## config.mk

```make
export PLATFORM = ihp-sg13g2
export DESIGN_NAME = ddr_word_aligner
export DESIGN_NICKNAME = d
export VERILOG_FILES = /design/src/rtl/ddr_word_aligner.sv
export SDC_FILE = /design/constraint.sdc
export NUM_CORES = 1
export LEC_CHECK = 0
export ABC_AREA = 0
export ABC_CLOCK_PERIOD_IN_PS = 1500
export BUFFER_PORTS_ARGS = -buffer_cell sg13g2_buf_4
export CELL_PAD_IN_SITES_DETAIL_PLACEMENT = 1
export CELL_PAD_IN_SITES_GLOBAL_PLACEMENT = 1
export CORE_ASPECT_RATIO = 1.25
export CORE_MARGIN = 35
export CORE_UTILIZATION = 46
export CTS_CLUSTER_SIZE = 5
export DETAILED_ROUTE_END_ITERATION = 8
export PLACE_DENSITY_LB_ADDON = 0.1
export SYNTH_ARGS = -nofsm -noshare
export SYNTH_HDL_FRONTEND = slang
export SYNTH_SLANG_ARGS = --single-unit
```

## constraint.sdc

```tcl
create_clock -name C -period 1.5 [get_ports C]
set_input_delay 0.075 -clock C [delete_from_list [all_inputs] [get_ports C]]
set_output_delay 0.075 -clock C [all_outputs]
set_load 0.01 [all_outputs]
```

## src/rtl/ddr_word_aligner.sv

```systemverilog
// rtl/ddr_word_aligner.sv - DDR bit-pair deserializer with sync-word framing, lock tracking and a valid/ready output register
module ddr_word_aligner #(
    parameter int                WORD_W    = 16,
    parameter logic [WORD_W-1:0] SYNC_WORD = 16'hA5F0,
    parameter int                FRAME_LEN = 4,
    parameter int                MISS_MAX  = 2
) (
    input  logic              C,
    input  logic              R,
    input  logic              CE,
    input  logic              D1,
    input  logic              D2,
    output logic [WORD_W-1:0] DO,
    output logic              DV,
    input  logic              RDY,
    output logic              LOCK,
    output logic              SYNC,
    output logic              OVF
);

    localparam int PW = $clog2(WORD_W / 2);
    localparam int FW = $clog2(FRAME_LEN);
    localparam int MW = $clog2(MISS_MAX + 1);
    localparam logic [PW-1:0] PHASE_LAST = PW'(WORD_W / 2 - 1);
    localparam logic [FW-1:0] SLOT_LAST  = FW'(FRAME_LEN - 1);
    localparam logic [MW-1:0] MISS_LIMIT = MW'(MISS_MAX);

    typedef enum logic {S_HUNT, S_LOCKED} state_t;

    state_t            r_state;
    logic [WORD_W-2:0] r_sr;
    logic              r_offset;
    logic [PW-1:0]     r_phase;
    logic [FW-1:0]     r_word;
    logic [MW-1:0]     r_miss;
    logic [WORD_W-1:0] r_do;
    logic              r_dv;
    logic              r_sync;
    logic              r_ovf;

    logic [WORD_W:0]   w_sr_n;
    logic [WORD_W-1:0] w_w0;
    logic [WORD_W-1:0] w_w1;
    logic [WORD_W-1:0] w_word;
    logic [MW-1:0]     w_miss_inc;

    state_t            w_state_n;
    logic              w_offset_n;
    logic [PW-1:0]     w_phase_n;
    logic [FW-1:0]     w_word_n;
    logic [MW-1:0]     w_miss_n;
    logic              w_sync_n;
    logic              w_offer;

    // Only the low WORD_W-1 bits of the widened window survive to the next shift.
    assign w_sr_n     = {r_sr, D1, D2};
    assign w_w0       = w_sr_n[WORD_W-1:0];
    assign w_w1       = w_sr_n[WORD_W:1];
    assign w_word     = r_offset ? w_w1 : w_w0;
    assign w_miss_inc = r_miss + 1'b1;

    always_comb begin
        w_state_n  = r_state;
        w_offset_n = r_offset;
        w_phase_n  = r_phase;
        w_word_n   = r_word;
        w_miss_n   = r_miss;
        w_sync_n   = 1'b0;
        w_offer    = 1'b0;
        if (CE) begin
            case (r_state)
                S_HUNT: begin
                    if (w_w0 == SYNC_WORD || w_w1 == SYNC_WORD) begin
                        w_offset_n = (w_w0 != SYNC_WORD);
                        w_state_n  = S_LOCKED;
                        w_sync_n   = 1'b1;
                        w_phase_n  = '0;
                        w_word_n   = FW'(1);
                        w_miss_n   = '0;
                    end
                end
                S_LOCKED: begin
                    if (r_phase == PHASE_LAST) begin
                        w_phase_n = '0;
                        w_word_n  = (r_word == SLOT_LAST) ? '0 : r_word + 1'b1;
                        if (r_word == '0) begin
                            if (w_word == SYNC_WORD) begin
                                w_sync_n = 1'b1;
                                w_miss_n = '0;
                            end else begin
                                w_miss_n = w_miss_inc;
                                if (w_miss_inc == MISS_LIMIT) begin
                                    w_state_n = S_HUNT;
                                end
                            end
                        end else begin
                            w_offer = 1'b1;
                        end
                    end else begin
                        w_phase_n = r_phase + 1'b1;
                    end
                end
                default: w_state_n = S_HUNT;
            endcase
        end
    end

    always_ff @(posedge C) begin
        if (R) begin
            r_state  <= S_HUNT;
            r_sr     <= '0;
            r_offset <= 1'b0;
            r_phase  <= '0;
            r_word   <= '0;
            r_miss   <= '0;
            r_sync   <= 1'b0;
        end else begin
            r_state  <= w_state_n;
            r_offset <= w_offset_n;
            r_phase  <= w_phase_n;
            r_word   <= w_word_n;
            r_miss   <= w_miss_n;
            r_sync   <= w_sync_n;
            if (CE) begin
                r_sr <= w_sr_n[WORD_W-2:0];
            end
        end
    end

    // A word arriving while the previous one is still stalled is lost, not queued.
    always_ff @(posedge C) begin
        if (R) begin
            r_do  <= '0;
            r_dv  <= 1'b0;
            r_ovf <= 1'b0;
        end else if (w_offer) begin
            if (!r_dv || RDY) begin
                r_do <= w_word;
                r_dv <= 1'b1;
            end else begin
                r_ovf <= 1'b1;
            end
        end else if (r_dv && RDY) begin
            r_dv <= 1'b0;
        end
    end

    assign DO   = r_do;
    assign DV   = r_dv;
    assign LOCK = (r_state == S_LOCKED);
    assign SYNC = r_sync;
    assign OVF  = r_ovf;

endmodule

```

==> flow_summary.ini, run 1 <==
[placed_design]
post_dp_cell_area_mm2 = 0.004772
routabilityCongestion = 0.4615
place.port_buffers = 25
dp_worst_setup_slack_ns = 0.2105
post-dp-hpwl_mm = 6.461

[clock_tree]
cts_tree = done
cts_htree_levels = 3
cts_sinks = 43
clockBufferDepth = 2
clkTransAtPathRegs_ns = 0.05
postCtsSetupBuffers = 0
hold_buffers = 1
clk_latency_ns = 0.23
cts_buffers = 9
clock-root-buffer = buf_4
ctsResizeCount = 0

[power]
cellPowerDensity_mw_per_mm2 = 427.7
ir_drop_uv = 5344
leakagePower_nw = 213.9

[timing]
clock-skew-final_ns = 0.005472
rsz0062_at_grt = false
tns_ns = 0
finalCriticalPeriod_ns = 1.302
finalWorstSetupSlack_ns = 0.1980
hold_viol_final = 0
whs_ns = 0.03890
relSlewSlack_pct = 91.66
drv_fanout = 0
period_share_pct = 86.80
setup_violations = 0
tightestPinTransition_ns = 0.2090
slew_viol_final = 0
fmax_mhz = 768.1

[setup_path]
cp.required_ns = 1.61
worstSetupEndpointType = flip-flop
rrSetupSlack_ns = 0.20
r2r-start = r_phase[0]
crit_start = r_phase[0]
crit_family = simple AND/OR/NAND/NOR gates
cpPeakStageDelay_ns = 0.22
crit_fanout = 8
startpoint_type = flip-flop
critical_path_class = reg2reg
cp.arrival_ns = 1.41
crit_slowest_cell = dfrbpq_1
worst-path-buf-inv = 2
worstPathCellList = nand3_1 > nor3_2 > nor2b_2 > buf_8 > buf_1 > nand2_1 > o21ai_1 > nor2_1

[final_layout]
area_growth_syn_to_layout_pct = 20.78
final_common_cell = nand2_1
fin_area_mm2 = 0.004946
diodes = 0
final_cell_mix = nand2_1 (54), dfrbpq_1 (43), tiehi (43), buf_4 (34), nor2_1 (32)
final_layout_size_suffix_gt1_share_pct = 11.27
fillers = 587
nets = 358

[synth]
ys_ff_latch = 43
yosysUniqueCellTypes = 28
ys.flop_type = dfrbpq_1
ys_warn_count = 1
synth.avg_cell_area_um2 = 15.45
yosysSeqAreaShare_pct = 51.44
synth_area_mm2 = 0.004095
synth_cells = 265

[floorplan]
top_level_ports = 26
initial_utilization_pct = 47.77
tap_cells = 0
die-area_mm2 = 0.02709
die_x_um = 154.4
rows = 27
die_h_um = 175.5
core_mm2 = 0.008573

[global_route]
first_global_vias = 2032
grt_max_degree = 9
grt_pass1_wl_mm = 13.08
antenna_found_initial = 0
grt.overflow.total = 0
track_usage_pct = 4.161

[detailed_routing]
finalWirelength_mm = 8.056
ant_nets = 0
drc = 0
viasPerCell = 5.431
wire_per_inst_um = 22.69
dr.pass1.iters = 4
drtIter0Drc = 109
route.vias.total = 1928

[run]
cap_violations = 0

[run_status]
status = finished clean

[min_path]
min_from = D2
hold_class = in2reg
## synth_stat cells (4+ instances only)
| cell type | count | area [um2] |
|---|---|---|
| nor3_1 | 5 | 45.36 |
| or4_1 | 6 | 87.09 |
| inv_1 | 5 | 27.22 |
| buf_1 | 11 | 79.83 |
| nand3_1 | 7 | 63.50 |
| nor2b_1 | 13 | 117.9 |
| a21oi_1 | 31 | 281.2 |
| nand3b_1 | 4 | 50.80 |
| nor2_1 | 32 | 232.2 |
| buf_8 | 4 | 94.35 |
| nand2b_1 | 7 | 63.50 |
| o21ai_1 | 20 | 181.4 |
| dfrbpq_1 | 43 | 2107 |
| nand2_1 | 54 | 391.9 |
## routing by layer
layer | wire, um | global-route usage (%) | vias up
Metal4 | 189 | 0 | 0
Metal1 | - | - | 1058
Metal2 | 4697 | 11.59 | 838
Metal5 | 0 | 0 | -
Metal3 | 3169 | 5.673 | 32
## through the flow
stage	util [%]	total power [mW]	cells
4_1_cts	57.69	2.133	355
5_1_grt	57.69	2.182	355
3_5_place_dp	55.66	1.639	340
3_3_place_gp	55.66	1.638	340
6_report	57.69	2.116	355
2_1_floorplan	-	1.615	307
## where the power goes
part           switching (mW)  internal (mW)  total, mW
logic                  0.0417         0.0201     0.0618
registers             0.00656           1.55       1.56
clock network           0.264          0.231      0.495
## state kept, by name, summed over array words and instances, names as in the netlist
register,flops
r_miss,2
OVF,1
r_phase,3
LOCK,1
SYNC,1
DV,1
DO,16
r_sr,15
r_word,2
r_offset,1
## final cells by class
cell class | instances | area, um2 | area share (%)
repair buffers | 50 | 571.5 | 11.56
multi-input cells | 200 | 1771 | 35.80
flip-flops and latches | 43 | 2107 | 42.59
clock inverters | 5 | 27.22 | 0.5503
inverters | 5 | 27.22 | 0.5503
clock buffers | 9 | 130.6 | 2.641
tie cells | 43 | 312.1 | 6.310
## worst paths after layout
path / cells past startpoint / to
setup / recovery: 8 / DO[9]
hold reg to reg: 2 / OVF
hold / removal: 3 / r_sr[0]
setup reg to reg: 8 / DO[9]
## logic make-up (layout without fill, tap and decap cells)
| group | after synthesis | in the layout | synth area share, % |
|---|---|---|---|
| xor+xnor | 1 | 1 | 0.3545 |
| simple gates | 140 | 140 | 28.98 |
| mux | 1 | 1 | 0.4431 |
| other cells | 1 | 43 | 0.1772 |
| buf+inv | 21 | 69 | 5.140 |
| compound gates | 58 | 58 | 13.47 |
| flops | 43 | 43 | 51.44 |
## worst reg2reg max path, stage delays in order, from the launching register on
cell	delay [ns]
dfrbpq_1	0.22
nand3_1	0.17
nor3_2	0.15
nor2b_2	0.20
buf_8	0.12
buf_1	0.15
nand2_1	0.09
o21ai_1	0.05
nor2_1	0.04
(Power assumes the default switching activity.)
==> run 2: changes to the inputs <==
--- a/config.mk
+++ b/config.mk
@@ -12,7 +12,7 @@
 export CELL_PAD_IN_SITES_GLOBAL_PLACEMENT = 1
 export CORE_ASPECT_RATIO = 1.25
 export CORE_MARGIN = 35
-export CORE_UTILIZATION = 46
+export CORE_UTILIZATION = 40
 export CTS_CLUSTER_SIZE = 5
 export DETAILED_ROUTE_END_ITERATION = 8
 export PLACE_DENSITY_LB_ADDON = 0.1
==> flow_summary.ini, run 2 (synthesis gave the netlist of run 1 again) <==
[setup_path]
crit_slowest_cell = dfrbpq_1
critical_path_class = reg2reg
crit_path_frequent_cell = buf_1
startpoint_type = flip-flop
cpPeakStageDelay_ns = 0.23
cp.required_ns = 1.60
worstPathCellList = nand3_1 > nor3_2 > nor2b_2 > buf_1 > buf_1 > o21ai_1 > nor2_1
cp.arrival_ns = 1.43
worstSetupEndpointType = flip-flop
crit_fanout = 8

[timing]
fmax_mhz = 756.1
hold_viol_final = 0
clock-skew-final_ns = 0.004874
period_share_pct = 88.17
tightestPinTransition_ns = 0.2447
setup_violations = 0
rsz0062_at_grt = false
slew_viol_final = 0
tns_ns = 0
finalCriticalPeriod_ns = 1.323
drv_fanout = 0
relSlewSlack_pct = 90.24

[detailed_routing]
drc = 0
wire_per_inst_um = 23.43
viasPerCell = 5.485
route.vias.total = 1991
ant_nets = 0
finalWirelength_mm = 8.505
drtIter0Drc = 72
dr.pass1.iters = 4

[floorplan]
rows = 29
core_mm2 = 0.009892
die-area_mm2 = 0.02939
tap_cells = 0
die_h_um = 183.1
initial_utilization_pct = 41.40
top_level_ports = 26
die_x_um = 160.5

[global_route]
antenna_found_initial = 0
track_usage_pct = 4.087
grt.overflow.total = 0
first_global_vias = 2090
grt_max_degree = 9
grt_pass1_wl_mm = 13.50

[final_layout]
fillers = 729
nets = 366
largest_register_ffs = 16
final_cell_mix = nand2_1 (54), dfrbpq_1 (43), tiehi (43), buf_4 (34), buf_1 (33)
final_common_cell = nand2_1
diodes = 0
fin_util_pct = 50.31
area_growth_syn_to_layout_pct = 21.53
final_layout_size_suffix_gt1_share_pct = 10.47

[placed_design]
post-dp-hpwl_mm = 6.806
place.port_buffers = 25
routabilityCongestion = 0.4688

[clock_tree]
cts_sinks = 43
clockBufferDepth = 2
clkTransAtPathRegs_ns = 0.05
cts_htree_levels = 3
cts_buffers = 9
cts_tree = done
hold_buffers = 0
postCtsSetupBuffers = 0
clk_latency_ns = 0.23
ctsResizeCount = 0
clock-root-buffer = buf_4

[run_status]
status = finished clean

[power]
leakagePower_nw = 286.9
ir_drop_uv = 3416
cellPowerDensity_mw_per_mm2 = 424.3

[min_path]
hold_class = in2reg

[run]
cap_violations = 0
-- run 2: changes by cell type in the layout (fill, tap and decap cells not counted) --
cell	change
buf_1	+11
buf_2	-1
buf_8	-1
dlygate4sd3_1	-1
-- run 2: layer usage --
layer   global-route usage (%)  vias up  wire length, um
Metal5                       0        -                0
Metal4                       0        0              145
Metal3                   5.882       20             3415
Metal2                   11.02      891             4944
Metal1                       -     1080                -
-- run 2: path summary, 6_finish.rpt --
check,slack (ns),end,depth (start not counted),start
setup / recovery,0.18,DO[9],7,r_phase[0]
hold / removal,0.03,r_sr[0],3,D2
setup reg to reg,0.18,DO[9],7,r_phase[0]
hold reg to reg,0.30,OVF,2,OVF
-- run 2: critical path: cells and delay by family, from the launching register on --
kind	cells	cell delay (ns)
and+or+nand+nor	4	0.59
buffers and inverters	2	0.31
DFF	1	0.23
AOI/OAI and AO/OA	1	0.06
-- run 2: area by class of cell --
cell class | instances | area [um2] | share of cell area [%]
Clock buffer | 9 | 130.6 | 2.625
Clock inverter | 5 | 27.22 | 0.5468
Inverter | 5 | 27.22 | 0.5468
Multi-Input combinational cell | 200 | 1771 | 35.58
Sequential cell | 43 | 2107 | 42.33
Tie cell | 43 | 312.1 | 6.271
Timing Repair Buffer | 58 | 602.4 | 12.10
-- run 2: power by group --
part | internal [mW] | switching (mW)
Clock | 0.230 | 0.259
Combinational | 0.0203 | 0.0454
Sequential | 1.55 | 0.00362
Total | 1.80 | 0.308
-- run 2: per-stage QoR --
step | hold WS, ns | instance area, um2 | cells | total power [mW] | setup slack (ns)
5_1_grt | 0.02250 | 4977 | 363 | 2.191 | 0.02010
3_3_place_gp | 0.2696 | 4790 | 345 | 1.641 | 0.2442
3_5_place_dp | 0.2752 | 4790 | 345 | 1.641 | 0.1660
6_report | 0.02996 | 4977 | 363 | 2.112 | 0.1775
4_1_cts | 0.02310 | 4948 | 359 | 2.139 | 0.1533
2_1_floorplan | 0.1849 | 4400 | 307 | 1.615 | 0.4188
==> run 3: changes to the inputs <==
--- a/config.mk
+++ b/config.mk
@@ -6,8 +6,7 @@
 export NUM_CORES = 1
 export LEC_CHECK = 0
 export ABC_AREA = 0
-export ABC_CLOCK_PERIOD_IN_PS = 1500
-export BUFFER_PORTS_ARGS = -buffer_cell sg13g2_buf_4
+export ABC_CLOCK_PERIOD_IN_PS = 1270
 export CELL_PAD_IN_SITES_DETAIL_PLACEMENT = 1
 export CELL_PAD_IN_SITES_GLOBAL_PLACEMENT = 1
 export CORE_ASPECT_RATIO = 1.25
@@ -15,6 +14,7 @@
 export CORE_UTILIZATION = 40
 export CTS_CLUSTER_SIZE = 5
 export DETAILED_ROUTE_END_ITERATION = 8
+export DONT_BUFFER_PORTS = 1
 export PLACE_DENSITY_LB_ADDON = 0.1
 export SYNTH_ARGS = -nofsm -noshare
 export SYNTH_HDL_FRONTEND = slang
==> constraint.sdc (replaced) <==
create_clock -name C -period 1.27 [get_ports C]
set_input_delay 0.0635 -clock C [delete_from_list [all_inputs] [get_ports C]]
set_output_delay 0.0635 -clock C [all_outputs]
set_load 0.01 [all_outputs]
==> flow_summary.ini, run 3 (synthesis gave the netlist of run 1 again) <==
[final_layout]
nets = 368
diodes = 0
multi_input_area_mm2 = 0.001774
fillers = 701
final_cells = 365
fin_util_pct = 50.75
largest_register_ffs = 16
final_cell_mix = nand2_1 (53), tiehi (43), dfrbpq_1 (42), buf_1 (37), nor2_1 (32)
final_layout_size_suffix_gt1_share_pct = 5.753
final_common_cell = nand2_1
seq_area_mm2 = 0.002108
area_growth_syn_to_layout_pct = 22.60

[global_route]
grt.overflow.total = 0
grt_pass1_wl_mm = 14.22
grt_max_degree = 31
first_global_vias = 2099
antenna_found_initial = 0
track_usage_pct = 4.269

[setup_path]
crit_slowest_cell = or4_1
cp.arrival_ns = 1.31
critical_path.endpoint = SYNC
timing.rr.end = SYNC
crit_fanout = 5
crit_family = simple AND/OR/NAND/NOR gates
cpPeakStageDelay_ns = 0.24
crit_start = r_sr[13]
worst-path-buf-inv = 0
r2r.worst_path.cells = 5
cp.required_ns = 1.37
worstPathCellList = nand3b_1 > or4_1 > a21oi_2 > nand3_1 > a221oi_1
critical_path_class = reg2reg
worst-path-stages = 5
r2r-start = r_sr[13]
worstSetupEndpointType = flip-flop
rrSetupSlack_ns = 0.06
startpoint_type = flip-flop

[placed_design]
place.port_buffers = 0
post-dp-hpwl_mm = 6.499
routabilityCongestion = 0.4639
dp_worst_setup_slack_ns = 0.03315
dp.cells = 325

[timing]
whs_ns = 0.007137
setup_violations = 0
drv_fanout = 0
clock-skew-final_ns = 0.004844
tightestPinTransition_ns = 0.2039
finalCriticalPeriod_ns = 1.210
fmax_mhz = 826.2
period_share_pct = 95.30
relSlewSlack_pct = 91.87
finalWorstSetupSlack_ns = 0.05968
slew_viol_final = 0
hold_viol_final = 0

[run]
cap_violations = 0

[detailed_routing]
dr.pass1.iters = 4
drtIter0Drc = 123
metal4WireLength_um = 102
finalWirelength_mm = 9.235
wl_metal3_mm = 3.715
route.vias.total = 2044
viasPerCell = 5.600
drc = 0
wl_metal2_mm = 5.417
ant_nets = 0
wire_per_inst_um = 25.30

[floorplan]
die_x_um = 160.5
tap_cells = 0
top_level_ports = 26
die-area_mm2 = 0.02939
die_h_um = 183.1
core_mm2 = 0.009892
rows = 29
initial_utilization_pct = 41.40

[power]
cellPowerDensity_mw_per_mm2 = 499.4
finalPower_mw = 2.507
leakagePower_nw = 289.0
ir_drop_uv = 3525

[clock_tree]
cts_htree_levels = 3
cts_sinks = 43
cts_buffers = 9
cts_tree = done
clock-root-buffer = buf_4
clk_latency_ns = 0.23
clkTransAtPathRegs_ns = 0.05
clockBufferDepth = 2

[min_path]
hold_class = in2reg

[run_status]
status = finished clean
run 3: changes by cell type in the layout (fill, tap and decap cells not counted), sizes merged:
| cell | previous run | this run |
|---|---|---|
| buf | 67 | 52 |
| dlygate4sd3 | 0 | 17 |
run 3: metal layers:
layer	GRT usage [%]	vias to the layer above	share of wire, %
Metal1	-	1083	-
Metal5	0	-	0
Metal4	0	0	1.1
Metal2	11.81	930	59
Metal3	5.905	31	40
run 3: tightest hold or removal path: stages:
cell	delay [ns]
nor2b_1	0.05
nor2_1	0.06
nor2_1	0.04
run 3: how the worst min path moves through the flow:
stage | start | end | slack, ns | cells past startpoint
after global placement | R | r_sr[11] | 0.15 | 1
after global routing | RDY | DV | 0.01 | 3
after detailed placement | R | r_sr[6] | 0.16 | 1
after CTS | RDY | DV | 0.002 | 3
after floorplan | D2 | r_sr[0] | 0.17 | 2
final | RDY | DV | 0.007 | 3
run 3: area by class of cell:
type / instances / area share, %
inverter: 5 / 0.5421
timing repair buffer: 60 / 12.76
sequential: 43 / 41.99
clock buffer: 9 / 2.602
clock inverter: 5 / 0.5421
tie: 43 / 6.216
multi-input combinational: 200 / 35.35
run 3: per-stage QoR:
step | cell area, um2 | setup TNS [ns]
floorplan | 4400 | 0
detailed placement | 4492 | 0
global route | 5020 | -0.03012
CTS | 4928 | 0
global placement | 4492 | 0
finish | 5020 | 0
run 3: report_power, final:
group	internal (mW)	switching [mW]	total (mW)
clock	0.272	0.326	0.598
combinational	0.0259	0.0468	0.0728
sequential	1.83	0.00309	1.84
run 3: repair_timing:
| item | CTS | global route |
|---|---|---|
| gates resized for setup | 0 | 4 |
| setup buffers | 0 | 4 |
| endpoints found under the setup margin | 0 | 13 |
| hold endpoints to repair | 42 | 0 |
| hold buffers | 17 | 0 |
